--- config.mk ---
export PLATFORM = ihp-sg13g2
export DESIGN_NAME = enable_burst_controller
export DESIGN_NICKNAME = d
export VERILOG_FILES = /design/src/rtl/enable_ctrl_pkg.sv /design/src/rtl/axil_simple_write_master.sv /design/src/rtl/enable_burst_controller.sv
export SDC_FILE = /design/constraint.sdc
export NUM_CORES = 1
export LEC_CHECK = 0
export ABC_AREA = 1
export BUFFER_PORTS_ARGS = -buffer_cell sg13g2_buf_2
export CELL_PAD_IN_SITES_DETAIL_PLACEMENT = 0
export CELL_PAD_IN_SITES_GLOBAL_PLACEMENT = 2
export CORE_MARGIN = 22
export CORE_UTILIZATION = 34
export DETAILED_ROUTE_END_ITERATION = 16
export PLACE_DENSITY_LB_ADDON = 0.1
export REMOVE_ABC_BUFFERS = 1
export SETUP_SLACK_MARGIN = 0.2
export SLEW_MARGIN = 5
export SYNTH_ARGS = -nofsm -noshare
export SYNTH_HDL_FRONTEND = slang
export SYNTH_SLANG_ARGS = --single-unit
--- constraint.sdc ---
create_clock -name clock -period 4.3 [get_ports clock]
set_input_delay 0.43 -clock clock [delete_from_list [all_inputs] [get_ports clock]]
set_output_delay 0.43 -clock clock [all_outputs]
set_load 0.005 [all_outputs]
--- src/rtl/enable_ctrl_pkg.sv ---
// Shared types and constants for the enable burst controller.
package enable_ctrl_pkg;

  // Sequencer states; the encoding is exposed on the controller's fsm_state port.
  typedef enum logic [2:0] {
    IDLE      = 3'd0,
    WR_PERIOD = 3'd1,
    WR_THRESH = 3'd2,
    RUN       = 3'd3,
    STOP      = 3'd4
  } ebc_state_t;

  // Default register offsets inside the enable_generator AXI-lite map.
  localparam logic [31:0] DEF_PERIOD_OFFSET    = 32'h4;
  localparam logic [31:0] DEF_THRESHOLD_OFFSET = 32'h8;

  // AXI write response codes.
  localparam logic [1:0] RESP_OKAY   = 2'b00;
  localparam logic [1:0] RESP_SLVERR = 2'b10;

endpackage

--- src/rtl/axil_simple_write_master.sv ---
// Single-beat AXI-lite write master. A go pulse launches one write of data to
// addr; done strobes on the B handshake with the slave's response on resp.
//
// Handshake rule: a channel transfers on a rising clock edge where valid and
// ready are both high. Once raised, a valid (and its payload) is held until
// that transfer happens; AW and W are raised together and each drops on its
// own handshake. go must only be asserted when no write is outstanding.
module axil_simple_write_master
  import enable_ctrl_pkg::*;
(
  input  logic        clock,
  input  logic        reset,
  input  logic        go,
  input  logic [31:0] addr,
  input  logic [31:0] data,
  output logic        done,
  output logic [1:0]  resp,
  output logic        awvalid,
  input  logic        awready,
  output logic [31:0] awaddr,
  output logic        wvalid,
  input  logic        wready,
  output logic [31:0] wdata,
  output logic [3:0]  wstrb,
  input  logic        bvalid,
  output logic        bready,
  input  logic [1:0]  bresp
);

  assign wstrb = 4'hF;
  assign done  = bvalid && bready;
  assign resp  = bresp;

  // Launch on go, retire each channel on its own handshake, release bready on B.
  always_ff @(posedge clock or negedge reset) begin
    if (!reset) begin
      awvalid <= 1'b0;
      wvalid  <= 1'b0;
      bready  <= 1'b0;
      awaddr  <= 32'h0;
      wdata   <= 32'h0;
    end else if (go) begin
      awvalid <= 1'b1;
      wvalid  <= 1'b1;
      bready  <= 1'b1;
      awaddr  <= addr;
      wdata   <= data;
    end else begin
      if (awvalid && awready) awvalid <= 1'b0;
      if (wvalid && wready)   wvalid  <= 1'b0;
      if (done)               bready  <= 1'b0;
    end
  end

endmodule

--- src/rtl/enable_burst_controller.sv ---
// Programs an enable_generator over AXI-lite, then gates it on for a burst of
// cfg_burst_len pulses (0 = until abort) and reports completion with done.
module enable_burst_controller
  import enable_ctrl_pkg::*;
#(
  parameter logic [31:0] BASE_ADDR        = 32'h0,
  parameter logic [31:0] PERIOD_OFFSET    = DEF_PERIOD_OFFSET,
  parameter logic [31:0] THRESHOLD_OFFSET = DEF_THRESHOLD_OFFSET,
  parameter int          COUNT_W          = 16
) (
  input  logic               clock,
  input  logic               reset,
  input  logic               start,
  input  logic               abort,
  input  logic [31:0]        cfg_period,
  input  logic [31:0]        cfg_threshold,
  input  logic [COUNT_W-1:0] cfg_burst_len,
  output logic               gen_enable,
  input  logic               gen_pulse,
  output logic               busy,
  output logic               done,
  output logic               error,
  output logic [COUNT_W-1:0] pulse_count,
  output logic [2:0]         fsm_state,
  output logic               axil_awvalid,
  input  logic               axil_awready,
  output logic [31:0]        axil_awaddr,
  output logic               axil_wvalid,
  input  logic               axil_wready,
  output logic [31:0]        axil_wdata,
  output logic [3:0]         axil_wstrb,
  input  logic               axil_bvalid,
  output logic               axil_bready,
  input  logic [1:0]         axil_bresp,
  output logic               axil_arvalid,
  output logic [31:0]        axil_araddr,
  output logic               axil_rready
);

  ebc_state_t         state;
  logic [31:0]        thresh_q;
  logic [COUNT_W-1:0] len_q;
  logic               abort_seen;
  logic               pulse_q;
  logic               edge_q;
  logic               accept;
  logic               thresh_go;
  logic               wr_go;
  logic               wr_done;
  logic [1:0]         wr_resp;
  logic [31:0]        wr_addr;
  logic [31:0]        wr_data;
  logic               hit_len;
  logic               count_en;

  // Read channels are never used.
  assign axil_arvalid = 1'b0;
  assign axil_araddr  = 32'h0;
  assign axil_rready  = 1'b1;

  assign busy      = (state != IDLE);
  assign fsm_state = state;

  // abort beats start in IDLE.
  assign accept    = (state == IDLE) && start && !abort;
  // Threshold write launches on the same edge the period write's B completes,
  // unless an abort arrived during the period write.
  assign thresh_go = (state == WR_PERIOD) && wr_done && (wr_resp == RESP_OKAY)
                     && !abort && !abort_seen;
  assign wr_go     = accept || thresh_go;
  // The period write launches straight from the start cycle, so it takes the
  // live cfg_period; the master holds its own copy for the transaction.
  assign wr_addr   = (state == IDLE) ? (BASE_ADDR + PERIOD_OFFSET)
                                     : (BASE_ADDR + THRESHOLD_OFFSET);
  assign wr_data   = (state == IDLE) ? cfg_period : thresh_q;

  // Counting continues in STOP so a pulse coinciding with abort is not lost.
  assign count_en  = edge_q && ((state == RUN) || (state == STOP))
                     && (pulse_count != '1);
  assign hit_len   = (state == RUN) && edge_q && (len_q != '0)
                     && (pulse_count == len_q - COUNT_W'(1));

  axil_simple_write_master u_wr (
    .clock   (clock),
    .reset   (reset),
    .go      (wr_go),
    .addr    (wr_addr),
    .data    (wr_data),
    .done    (wr_done),
    .resp    (wr_resp),
    .awvalid (axil_awvalid),
    .awready (axil_awready),
    .awaddr  (axil_awaddr),
    .wvalid  (axil_wvalid),
    .wready  (axil_wready),
    .wdata   (axil_wdata),
    .wstrb   (axil_wstrb),
    .bvalid  (axil_bvalid),
    .bready  (axil_bready),
    .bresp   (axil_bresp)
  );

  // Pulse edge detect (one register stage) and saturating pulse counter.
  always_ff @(posedge clock or negedge reset) begin
    if (!reset) begin
      pulse_q     <= 1'b0;
      edge_q      <= 1'b0;
      pulse_count <= '0;
    end else begin
      pulse_q <= gen_pulse;
      edge_q  <= gen_pulse && !pulse_q;
      if (accept)        pulse_count <= '0;
      else if (count_en) pulse_count <= pulse_count + COUNT_W'(1);
    end
  end

  // Sequencer: program period, program threshold, run burst, stop.
  always_ff @(posedge clock or negedge reset) begin
    if (!reset) begin
      state      <= IDLE;
      gen_enable <= 1'b0;
      done       <= 1'b0;
      error      <= 1'b0;
      abort_seen <= 1'b0;
      thresh_q   <= 32'h0;
      len_q      <= '0;
    end else begin
      done <= 1'b0;
      case (state)
        IDLE: begin
          if (accept) begin
            thresh_q   <= cfg_threshold;
            len_q      <= cfg_burst_len;
            error      <= 1'b0;
            abort_seen <= 1'b0;
            state      <= WR_PERIOD;
          end
        end
        WR_PERIOD: begin
          if (abort) abort_seen <= 1'b1;
          if (wr_done) begin
            if (wr_resp != RESP_OKAY) begin
              error <= 1'b1;
              state <= STOP;
            end else if (abort || abort_seen) begin
              state <= STOP;
            end else begin
              state <= WR_THRESH;
            end
          end
        end
        WR_THRESH: begin
          if (abort) abort_seen <= 1'b1;
          if (wr_done) begin
            if (wr_resp != RESP_OKAY) begin
              error <= 1'b1;
              state <= STOP;
            end else if (abort || abort_seen) begin
              state <= STOP;
            end else begin
              gen_enable <= 1'b1;
              state      <= RUN;
            end
          end
        end
        RUN: begin
          if (abort || hit_len) state <= STOP;
        end
        STOP: begin
          gen_enable <= 1'b0;
          done       <= 1'b1;
          abort_seen <= 1'b0;
          state      <= IDLE;
        end
        default: state <= IDLE;
      endcase
    end
  end

endmodule

==> results of run 1 <==
==> power groups by stage <==
| stage | Clock (mW) | Combinational, mW | Sequential (mW) |
|---|---|---|---|
| after global placement | 0 | 0.679 | 2.10 |
| after CTS | 0.871 | 0.687 | 2.09 |
| final | 0.850 | 0.676 | 2.08 |
| after global routing | 0.902 | 0.770 | 2.12 |
| after detailed placement | 0 | 0.689 | 2.10 |
| after floorplan | 0 | 0.419 | 2.05 |
==> worst register-to-register path: cells and delay by family, from the launching register on <==
kind                   cells  stage delay [ns]
buffers and inverters      5             0.83
DFF                        1             0.25
and+or+nand+nor            6             0.75
==> kinds of logic (layout without fill, tap and decap cells) <==
group	Yosys count	after routing	share of synthesized area
buffers and inverters	130	253	0.0900
and+or+nand+nor	274	274	0.228
AOI/OAI and AO/OA	41	41	0.0414
other	2	68	0.00148
xor gates and xnor gates	15	15	0.0222
DFF	110	110	0.549
muxes	37	37	0.0684
==> layer usage <==
layer	routed length, um	vias to the layer above
Metal5	0	-
Metal4	153	0
Metal3	11300	28
Metal2	12300	1908
Metal1	-	2299
==> path summary, 6_finish.rpt <==
check / start / endpoint / slack [ns]
min reg2reg: pulse_q / edge_q / 0.23
min: pulse_q / edge_q / 0.23
max reg2reg: fsm_state[0] / u_wr.wdata[24] / 2.35
max: fsm_state[0] / u_wr.wdata[24] / 2.35
max in group asynchronous: reset / len_q[9] / 2.96
min in group asynchronous: reset / thresh_q[3] / 0.39
==> placed cells by master, fill, tap and decap left out <==
master    netlist  final
a21o_1          2      2
nand2b_1        2      2
dfrbpq_1      110    110
nand2_2         9      9
buf_16          0     16
a221oi_1        4      4
xor2_1          2      2
xnor2_1        13     13
and3_1          2      2
nor4_1          1      1
nor2_1         37     37
nand2b_2        1      1
buf_1          87     44
o21ai_1         8      8
nand2_1       140    140
inv_2           3      3
nor2b_1         3      3
nor3_2          2      2
tiehi           1      5
a21oi_1        26     26
a21oi_2         1      1
tielo           1     63
nand3_1        48     48
nor2_2          7      7
nor3_1         14     14
buf_8           0      1
buf_2           1    149
inv_1          38     40
nand4_1         7      7
mux2_1         37     37
or2_1           1      1
==> cell usage after synthesis (all sizes together) <==
library cell | n | area [um2]
a21o | 2 | 25.4
a21oi | 27 | 250
a221oi | 4 | 58.1
and3 | 2 | 25.4
buf | 89 | 655
dfrbpq | 110 | 5390
inv | 41 | 229
mux2 | 37 | 671
nand2 | 149 | 1110
nand2b | 3 | 32.7
nand3 | 48 | 435
nand4 | 7 | 76.2
nor2 | 44 | 345
nor2b | 3 | 27.2
nor3 | 16 | 160
nor4 | 1 | 10.9
o21ai | 8 | 72.6
or2 | 1 | 9.07
tiehi | 1 | 7.26
tielo | 1 | 7.26
xnor2 | 13 | 189
xor2 | 2 | 29.0
==> area by class of cell <==
class                           instances  area (um2)  area share
Sequential cell                       110        5390       0.446
Timing Repair Buffer                  193        1670       0.138
Multi-Input combinational cell        367        3530       0.292
Clock buffer                           17         749      0.0621
Tie cell                               68         494      0.0409
Inverter                               41         229      0.0189
Clock inverter                          2        10.9    0.000902
==> sequential cells by signal, summed over array words and instances, names as in the netlist <==
register      count
pulse_q           1
u_wr.awvalid      1
len_q            16
thresh_q         32
u_wr.bready       1
pulse_count      16
edge_q            1
error             1
gen_enable        1
fsm_state         3
u_wr.wvalid       1
u_wr.wdata       32
done              1
u_wr.awaddr       2
abort_seen        1
==> metrics by stage <==
| stage | instances | hold WS, ns | power (mW) |
|---|---|---|---|
| after floorplan | 586 | 0.214 | 2.47 |
| after global placement | 779 | 0.222 | 2.78 |
| after detailed placement | 779 | 0.218 | 2.79 |
| after CTS | 798 | 0.207 | 3.65 |
| after global routing | 798 | 0.203 | 3.79 |
| final | 798 | 0.226 | 3.61 |
==> reports/results.ini, run 1 <==
[clocking]
clk_path_buf_depth = 2
cts_buffers = 17
cts-root-buf = buf_8
clk_pin_slew_ns = 0.03
holdBufCountCts = 0
insertion_delay_ns = 0.30
cts_num_sinks = 110
cts_setup_buffers = 0
cts_resized = 0
cts_tree = built
htree_levels = 4

[placed_design]
portBuffers = 149
post-place-ws_ns = 2.18
gp_congestion = 0.570
placed_area_mm2 = 0.0113
dp_hpwl_mm = 19.9

[logic_synthesis]
ys_seq_area_frac = 0.549
ys_warn_count = 1
ys_seq_elements = 110
synth_cell_types = 30
syn_area_mm2 = 0.00982
postSynthCellCount = 609
synth_area_per_cell_um2 = 16.1

[grt]
grt_max_degree = 17
grt_pass1_wl_mm = 35.4
grt_util_metal4 = 0
grt_overflow = 0
grt_usage = 0.0703
grt_pass1_vias = 4836
antenna_found_initial = 0
use_metal2 = 0.165
top_usage_layer = Metal2
grt_use_metal3 = 0.120

[route]
drtIter0Drc = 164
firstDrtPassIters = 4
totalWireLength_mm = 23.7
drc = 0
detail_route.wl_per_cell_um = 29.7
detail-route-antenna-nets = 0
vias = 4235
vias_per_cell = 5.31

[power_and_ir_drop]
p_sw_frac = 0.215
seq_power_share = 0.577
cellLeakagePower_nw = 1060
switching_power_mw = 0.778
vdd_drop_max_v = 0.00443
p_comb_frac = 0.187
p_int_mw = 2.83
power.density_mw_per_mm2 = 299
power_frac_clock = 0.235

[die]
rows = 44
core_mm2 = 0.0282
n_tap_cell = 0
die_x_um = 214
die_area_mm2 = 0.0458
io_pins = 218
start_util = 0.348
die_y_um = 214

[timing]
post-route-period-util = 0.453
setup_slack_ns = 2.35
grt_setup_unrepaired = false
fin_skew_ns = 0.00233
setup-violations-final = 0
fin_crit_ns = 1.95
worst_pin_slew_ns = 0.406
drv_fanout = 1
max_freq_ghz = 0.513
hold_viol = 0
setup-tns-final_ns = 0
timing.final.max_slew_violations = 0
slew_headroom = 0.838

[status]
violations = fanout limit
run_status = finished with violations

[setup_path]
critPathRequiredTime_ns = 4.48
cp-start-kind = flop
path_class = reg -> reg
crit_fanout = 8
critPathBufInv = 5
max_stage_delay_ns = 0.34
crit_cells = 11
crit_arrival_ns = 2.13
r2r_cells = 11
end_kind = flop
crit_chain = nor2_1, inv_1, nor2_1, nand2_1, inv_1, nor2_1, buf_1, buf_1, buf_1, nand2_1, nand3_1
path_delay_family = buffers and inverters
slowest_stage = nor2_1

[hold_path]
worstHoldPathCells = 1
holdCritPathClass = reg -> reg

[layout]
fillers = 1788
final_util = 0.428
drive_above_1_share = 0.237
antenna_cells = 0
area_growth_pct = 23.0
stdcell_area_mm2 = 0.0121
final_nets = 888

[run]
cap_violations = 0

Note: power is estimated with default switching activity, not from simulation.
==> inputs of run 2 (changes only) <==
--- a/config.mk
+++ b/config.mk
@@ -10,7 +10,7 @@
 export CELL_PAD_IN_SITES_DETAIL_PLACEMENT = 0
 export CELL_PAD_IN_SITES_GLOBAL_PLACEMENT = 2
 export CORE_MARGIN = 22
-export CORE_UTILIZATION = 34
+export CORE_UTILIZATION = 28
 export DETAILED_ROUTE_END_ITERATION = 16
 export PLACE_DENSITY_LB_ADDON = 0.1
 export REMOVE_ABC_BUFFERS = 1
==> constraint.sdc (replaced) <==
create_clock -name clock -period 1.7 [get_ports clock]
set_input_delay 0.17 -clock clock [delete_from_list [all_inputs] [get_ports clock]]
set_output_delay 0.17 -clock clock [all_outputs]
set_load 0.005 [all_outputs]
==> run 2 against run 1 <==
  * The flow still finishes with violations (fanout limit)
  * Register-to-register slack got worse by 2.3 ns
  * Global-route usage is 0.82 points lower
  * Non-clock buffer count grew 35
  * Worst hold slack worse by 0.20 ns
  * Die area rose by 17%
  * Clock skew about the same
  * Largest power group unchanged
  * Highest routed layer unchanged
==> reports/results.ini, run 2 (synthesis results as in run 1) <==
[grt]
top_usage_layer = Metal2  ; unchanged
grt_use_metal3 = 0.103  ; was 0.120
grt_max_degree = 17  ; unchanged
grt_overflow = 0  ; unchanged
grt_util_metal4 = 0.000897  ; was 0
grt_pass1_vias = 4899  ; was 4,836
grt_usage = 0.0621  ; was 0.0703
grt_pass1_wl_mm = 36.8  ; was 35.4 mm
use_metal2 = 0.149  ; was 0.165
antenna_found_initial = 0  ; unchanged

[hold_path]
holdCritPathClass = in -> reg  ; was reg -> reg

[placed_design]
dp_hpwl_mm = 20.8  ; was 19.9 mm
portBuffers = 149  ; unchanged
placedCellCount = 804  ; was 779
gp_congestion = 0.558  ; was 0.570
post-place-ws_ns = -0.0728  ; was 2.18 ns

[timing]
drv_fanout = 1  ; unchanged
max_freq_ghz = 0.593  ; was 0.513 GHz
worst_pin_slew_ns = 0.247  ; was 0.406 ns
fin_crit_ns = 1.69  ; was 1.95 ns
setup-violations-final = 0  ; unchanged
post-route-period-util = 0.992  ; was 0.453
fin_skew_ns = 0.00272  ; was 0.00233 ns
setup-tns-final_ns = 0  ; unchanged
setup_slack_ns = 0.0137  ; was 2.35 ns
grt_setup_unrepaired = true  ; was false
hold_viol = 0  ; unchanged
whs_ns = 0.0301  ; was 0.226 ns
timing.final.max_slew_violations = 0  ; unchanged
slew_headroom = 0.902  ; was 0.838

[route]
vias = 4294  ; was 4,235
totalWireLength_mm = 24.8  ; was 23.7 mm
detail-route-antenna-nets = 0  ; unchanged
detail_route.wl_per_cell_um = 29.8  ; was 29.7 um
drc = 0  ; unchanged
vias_per_cell = 5.15  ; was 5.31
firstDrtPassIters = 4  ; unchanged
drtIter0Drc = 134  ; was 164

[clocking]
clk_pin_slew_ns = 0.03  ; about the same
cts-root-buf = buf_8  ; unchanged
cts_num_sinks = 110  ; unchanged
clk_path_buf_depth = 2  ; unchanged
insertion_delay_ns = 0.30  ; about the same
htree_levels = 4  ; unchanged
cts_tree = built  ; unchanged
cts_buffers = 17  ; unchanged

[layout]
final_nets = 923  ; was 888
area_growth_pct = 27.7  ; was 23.0%
final_common_cell = buf_2  ; unchanged
final_util = 0.362  ; was 0.428
reg.largest.list = thresh_q (32), u_wr.wdata (32)  ; unchanged
antenna_cells = 0  ; unchanged
drive_above_1_share = 0.277  ; was 0.237
final_cell_mix = buf_2 (166), nand2_1 (134), dfrbpq_1 (106)  ; was buf_2 (149), nand2_1 (140), dfrbpq_1 (110)
final_cells = 833  ; was 798

[power_and_ir_drop]
vdd_drop_max_v = 0.0112  ; was 0.00443 V
power.density_mw_per_mm2 = 738  ; was 299 mW/mm2
seq_power_share = 0.569  ; was 0.577
switching_power_mw = 2.01  ; was 0.778 mW
cellLeakagePower_nw = 1440  ; was 1060 nW
power_frac_clock = 0.233  ; was 0.235
p_comb_frac = 0.199  ; was 0.187
p_sw_frac = 0.218  ; was 0.215
p_int_mw = 7.23  ; was 2.83 mW

[die]
die_y_um = 231  ; was 214 um
core_mm2 = 0.0346  ; was 0.0282 mm2
io_pins = 218  ; unchanged
die_x_um = 231  ; was 214 um
die_area_mm2 = 0.0535  ; was 0.0458 mm2
start_util = 0.284  ; was 0.348
rows = 49  ; was 44
n_tap_cell = 0  ; unchanged

[setup_path]
cp-start-kind = flop  ; unchanged
crit_arrival_ns = 1.87  ; was 2.13 ns
crit_fanout = 6  ; was 8
path_class = reg -> reg  ; unchanged
end_kind = flop  ; unchanged
critPathRequiredTime_ns = 1.89  ; was 4.48 ns

[status]
violations = fanout limit  ; unchanged
run_status = finished with violations  ; unchanged

[run]
cap_violations = 0  ; unchanged

## run 2: changes by cell type in the layout (fill, tap and decap cells not counted), moves of 6 or more
| cell | previous run | this run |
|---|---|---|
| buf_2 | 149 | 166 |
| buf_1 | 44 | 52 |
| nand2_1 | 140 | 134 |
| nand2_2 | 9 | 15 |
## run 2: power groups by stage
stage / logic [mW] / registers (mW) / clock network [mW]
6_report: 1.84 / 5.26 / 2.15
5_1_grt: 2.09 / 5.36 / 2.30
3_5_place_dp: 1.83 / 5.29 / 0
4_1_cts: 1.84 / 5.28 / 2.21
3_3_place_gp: 1.81 / 5.29 / 0
2_1_floorplan: 1.06 / 5.19 / 0
## run 2: metal layers
| layer | vias up | wire [um] |
|---|---|---|
| Metal1 | 2369 | - |
| Metal3 | 37 | 11300 |
| Metal5 | - | 0 |
| Metal2 | 1888 | 13300 |
| Metal4 | 0 | 221 |
## run 2: timing repair
action / CTS / global route
hold buffers: 3 / 0
gates resized for setup: 7 / 30
endpoints found under the hold margin: 3 / 0
pin swaps: 7 / 11
setup buffers: 5 / 2
setup endpoints to repair: 12 / 76
## run 2: through the flow
step | area (um2) | power (mW)
2_1_floorplan | 9640 | 6.25
3_3_place_gp | 11500 | 7.10
3_5_place_dp | 11500 | 7.12
4_1_cts | 12400 | 9.33
5_1_grt | 12500 | 9.74
6_report | 12500 | 9.24
## run 2: path summary, 6_finish.rpt
check | from | endpoint | slack [ns] | cells past startpoint
setup / recovery | len_q[0] | fsm_state[0] | 0.01 | 14
hold / removal | axil_bvalid | u_wr.bready | 0.03 | 2
setup reg to reg | len_q[0] | fsm_state[0] | 0.01 | 14
hold reg to reg | pulse_q | edge_q | 0.23 | 1
max in group asynchronous | reset | thresh_q[9] | 1.04 | 3
min in group asynchronous | reset | thresh_q[22] | 0.14 | 1
## run 2: critical path, cell delays in order (launching register included)
cell,delay (ns)
dfrbpq_2,0.18
nor2_2,0.06
nand4_1,0.17
nor3_2,0.13
buf_8,0.11
nand3_1,0.15
nand2b_2,0.17
nand2_2,0.04
xnor2_1,0.07
nor3_2,0.11
nand3_1,0.13
nand2_2,0.07
nand2_2,0.08
nand2_2,0.05
nand2_2,0.04
## run 2: area by class of cell
type	count	area, um2
fillers	2271	22100
clock buffers	17	749
inverters	41	230
multi-input cells	367	3590
flip-flops and latches	110	5400
tie cells	68	494
clock inverters	2	10.9
repair buffers	228	2060
==> inputs of run 3 (changes only) <==
--- a/config.mk
+++ b/config.mk
@@ -12,7 +12,7 @@
 export CORE_MARGIN = 22
 export CORE_UTILIZATION = 28
 export DETAILED_ROUTE_END_ITERATION = 16
-export PLACE_DENSITY_LB_ADDON = 0.1
+export PLACE_DENSITY_LB_ADDON = 0.25
 export REMOVE_ABC_BUFFERS = 1
 export SETUP_SLACK_MARGIN = 0.2
 export SLEW_MARGIN = 5
==> run 3 against run 2 <==
  * The run still ends with fanout limit unresolved
  * Final cell count rose by 0.12%
  * Routed wire length fell by 0.68%
  * Die area did not move
  * Combinational power barely moved
  * Sequential cell count did not move
  * Global-route usage fell by 0.079 points
  * Largest cell class unchanged
  * Sequential share of layout area rose by 0.21 points
  * Core utilization fell by 0.20 points
  * Fmax rose by 1.2%
  * Setup slack improved by 0.021 ns
  * Critical endpoint is now fsm_state[1]
  * Register-to-register slack improved by 0.02 ns
  * Clock skew fell by 0.0016 ns
==> reports/results.ini, run 3 (synthesis results as in run 1) <==
[status]
run_status = finished with violations  ; unchanged
violations = fanout limit  ; unchanged

[die]
n_tap_cell = 0  ; unchanged
die_area_mm2 = 0.0535  ; unchanged
io_pins = 218  ; unchanged
start_util = 0.284  ; unchanged
rows = 49  ; unchanged
die_x_um = 231  ; unchanged
die_y_um = 231  ; unchanged
core_mm2 = 0.0346  ; unchanged

[grt]
grt_pass1_wl_mm = 36.4  ; was 36.8 mm
antenna_found_initial = 0  ; unchanged
grt_max_degree = 17  ; unchanged
grt_usage = 0.0613  ; was 0.0621
grt_pass1_vias = 4992  ; was 4,899
grt_overflow = 0  ; unchanged

[timing]
max_freq_ghz = 0.600  ; was 0.593 GHz
setup_slack_ns = 0.0345  ; was 0.0137 ns
hold_viol = 0  ; unchanged
grt_setup_unrepaired = true  ; unchanged
fin_skew_ns = 0.00116  ; was 0.00272 ns
fin_crit_ns = 1.67  ; was 1.69 ns
setup-tns-final_ns = 0  ; unchanged
slew_headroom = 0.906  ; was 0.902
worst_pin_slew_ns = 0.235  ; was 0.247 ns
drv_fanout = 1  ; unchanged
timing.final.max_slew_violations = 0  ; unchanged
setup-violations-final = 0  ; unchanged
post-route-period-util = 0.980  ; was 0.992

[setup_path]
path_delay_family = simple AND/OR/NAND/NOR gates  ; unchanged
slowest_stage = dfrbpq_2  ; unchanged
end_kind = flop  ; unchanged
path_class = reg -> reg  ; unchanged
critPathBufInv = 3  ; was 1
r2r-start = len_q[1]  ; was len_q[0]
crit_chain = nor2_2, nand4_1, buf_2, nor3_2, buf_2, inv_2, nand2_2, xnor2_1, nand2_1, nor2_2, nand3_1, nor3_2, nand3_1, nand2_2, nand2_2, nand2_2, nand2_2  ; was nor2_2, nand4_1, nor3_2, buf_8, nand3_1, nand2b_2, nand2_2, xnor2_1, nor3_2, nand3_1, nand2_2, nand2_2, nand2_2, nand2_2
r2r_end = fsm_state[1]  ; was fsm_state[0]
critPathRequiredTime_ns = 1.88  ; was 1.89 ns
reg2reg_slack_ns = 0.03  ; was 0.01 ns
cp-startpoint = len_q[1]  ; was len_q[0]
cp-start-kind = flop  ; unchanged
r2r_cells = 17  ; was 14
crit_arrival_ns = 1.85  ; was 1.87 ns
max_stage_delay_ns = 0.18  ; about the same
crit_top_cell = nand2_2  ; unchanged
crit_fanout = 5  ; was 6

[layout]
antenna_cells = 0  ; unchanged
final_cells = 834  ; was 833
final_util = 0.360  ; was 0.362
reg.largest.list = thresh_q (32), u_wr.wdata (32)  ; unchanged
final_cell_mix = buf_2 (167), nand2_1 (136), dfrbpq_1 (108)  ; was buf_2 (166), nand2_1 (134), dfrbpq_1 (106)
final_nets = 924  ; was 923
fillers = 2280  ; was 2,271
final_common_cell = buf_2  ; unchanged
area_growth_pct = 27.0  ; was 27.7%
drive_above_1_share = 0.265  ; was 0.277

[clocking]
cts_tree = built  ; unchanged
cts_buffers = 17  ; unchanged
cts-root-buf = buf_8  ; unchanged
htree_levels = 4  ; unchanged
clk_path_buf_depth = 2  ; unchanged
clk_pin_slew_ns = 0.03  ; about the same
cts_num_sinks = 110  ; unchanged
insertion_delay_ns = 0.30  ; about the same

[hold_path]
min_from = axil_bvalid  ; unchanged
worstHoldPathCells = 2  ; unchanged
holdPathEnd = u_wr.bready  ; unchanged
holdCritPathClass = in -> reg  ; unchanged

[route]
top_layer = Metal4  ; unchanged
wl_metal2_mm = 12.4  ; was 13.3 mm
firstDrtPassIters = 4  ; unchanged
detail_route.wl_per_cell_um = 29.6  ; was 29.8 um
detail-route-antenna-nets = 0  ; unchanged
dr_wl_metal4_um = 149  ; was 221 um
totalWireLength_mm = 24.7  ; was 24.8 mm
vias_per_cell = 5.24  ; was 5.15
drtIter0Drc = 166  ; was 134
vias = 4373  ; was 4,294
route.metal3.wl_mm = 12.1  ; was 11.3 mm
drc = 0  ; unchanged

[placed_design]
placedCellCount = 808  ; was 804
post-place-ws_ns = -0.0229  ; was -0.0728 ns
portBuffers = 149  ; unchanged
gp_congestion = 0.593  ; was 0.558
dp_hpwl_mm = 20.7  ; was 20.8 mm

[power_and_ir_drop]
power.total_mw = 9.25  ; was 9.24 mW
cellLeakagePower_nw = 1440  ; about the same
power.density_mw_per_mm2 = 742  ; was 738 mW/mm2
vdd_drop_max_v = 0.00558  ; was 0.0112 V

[run]
cap_violations = 0  ; unchanged

-- run 3: layer usage --
metal	up-vias	track usage
Metal5	-	0
Metal4	0	0.000489
Metal3	38	0.109
Metal2	1955	0.138
Metal1	2380	-
-- run 3: cell type report --
class | instances | area (um2) | share of cell area
Tie cell | 68 | 494 | 0.0396
Sequential cell | 110 | 5390 | 0.433
Inverter | 41 | 232 | 0.0186
Multi-Input combinational cell | 367 | 3570 | 0.286
Clock buffer | 17 | 749 | 0.0601
Clock inverter | 2 | 10.9 | 0.000873
Timing Repair Buffer | 229 | 2020 | 0.162
-- run 3: power breakdown --
part	switching, mW	internal (mW)
logic	0.893	0.932
clock network	0.741	1.41
registers	0.397	4.87
-- run 3: per-stage QoR --
step / area [um2] / hold WS [ns]
final: 12500 / 0.0421
after global routing: 12500 / 0.0216
after CTS: 12400 / 0.00596
after detailed placement: 11500 / 0.228
after global placement: 11500 / 0.221
after floorplan: 9640 / 0.202
-- run 3: how the worst max path moves through the flow --
stage | slack, ns | endpoint | depth (start not counted)
2_1_floorplan | -1.89 | u_wr.wdata[0] | 8
3_3_place_gp | 0.01 | fsm_state[1] | 17
3_5_place_dp | -0.02 | fsm_state[1] | 14
4_1_cts | -0.01 | fsm_state[1] | 17
5_1_grt | -0.15 | fsm_state[1] | 17
6_report | 0.03 | fsm_state[1] | 17
-- run 3: repair_timing --
| item | 4_1_cts | 5_1_grt |
|---|---|---|
| resized for setup | 9 | 16 |
| setup buffers | 3 | 1 |
| endpoints found under the hold margin | 3 | 0 |
| endpoints found under the setup margin | 33 | 83 |
| hold buffers | 3 | 0 |
| gates cloned | 0 | 0 |
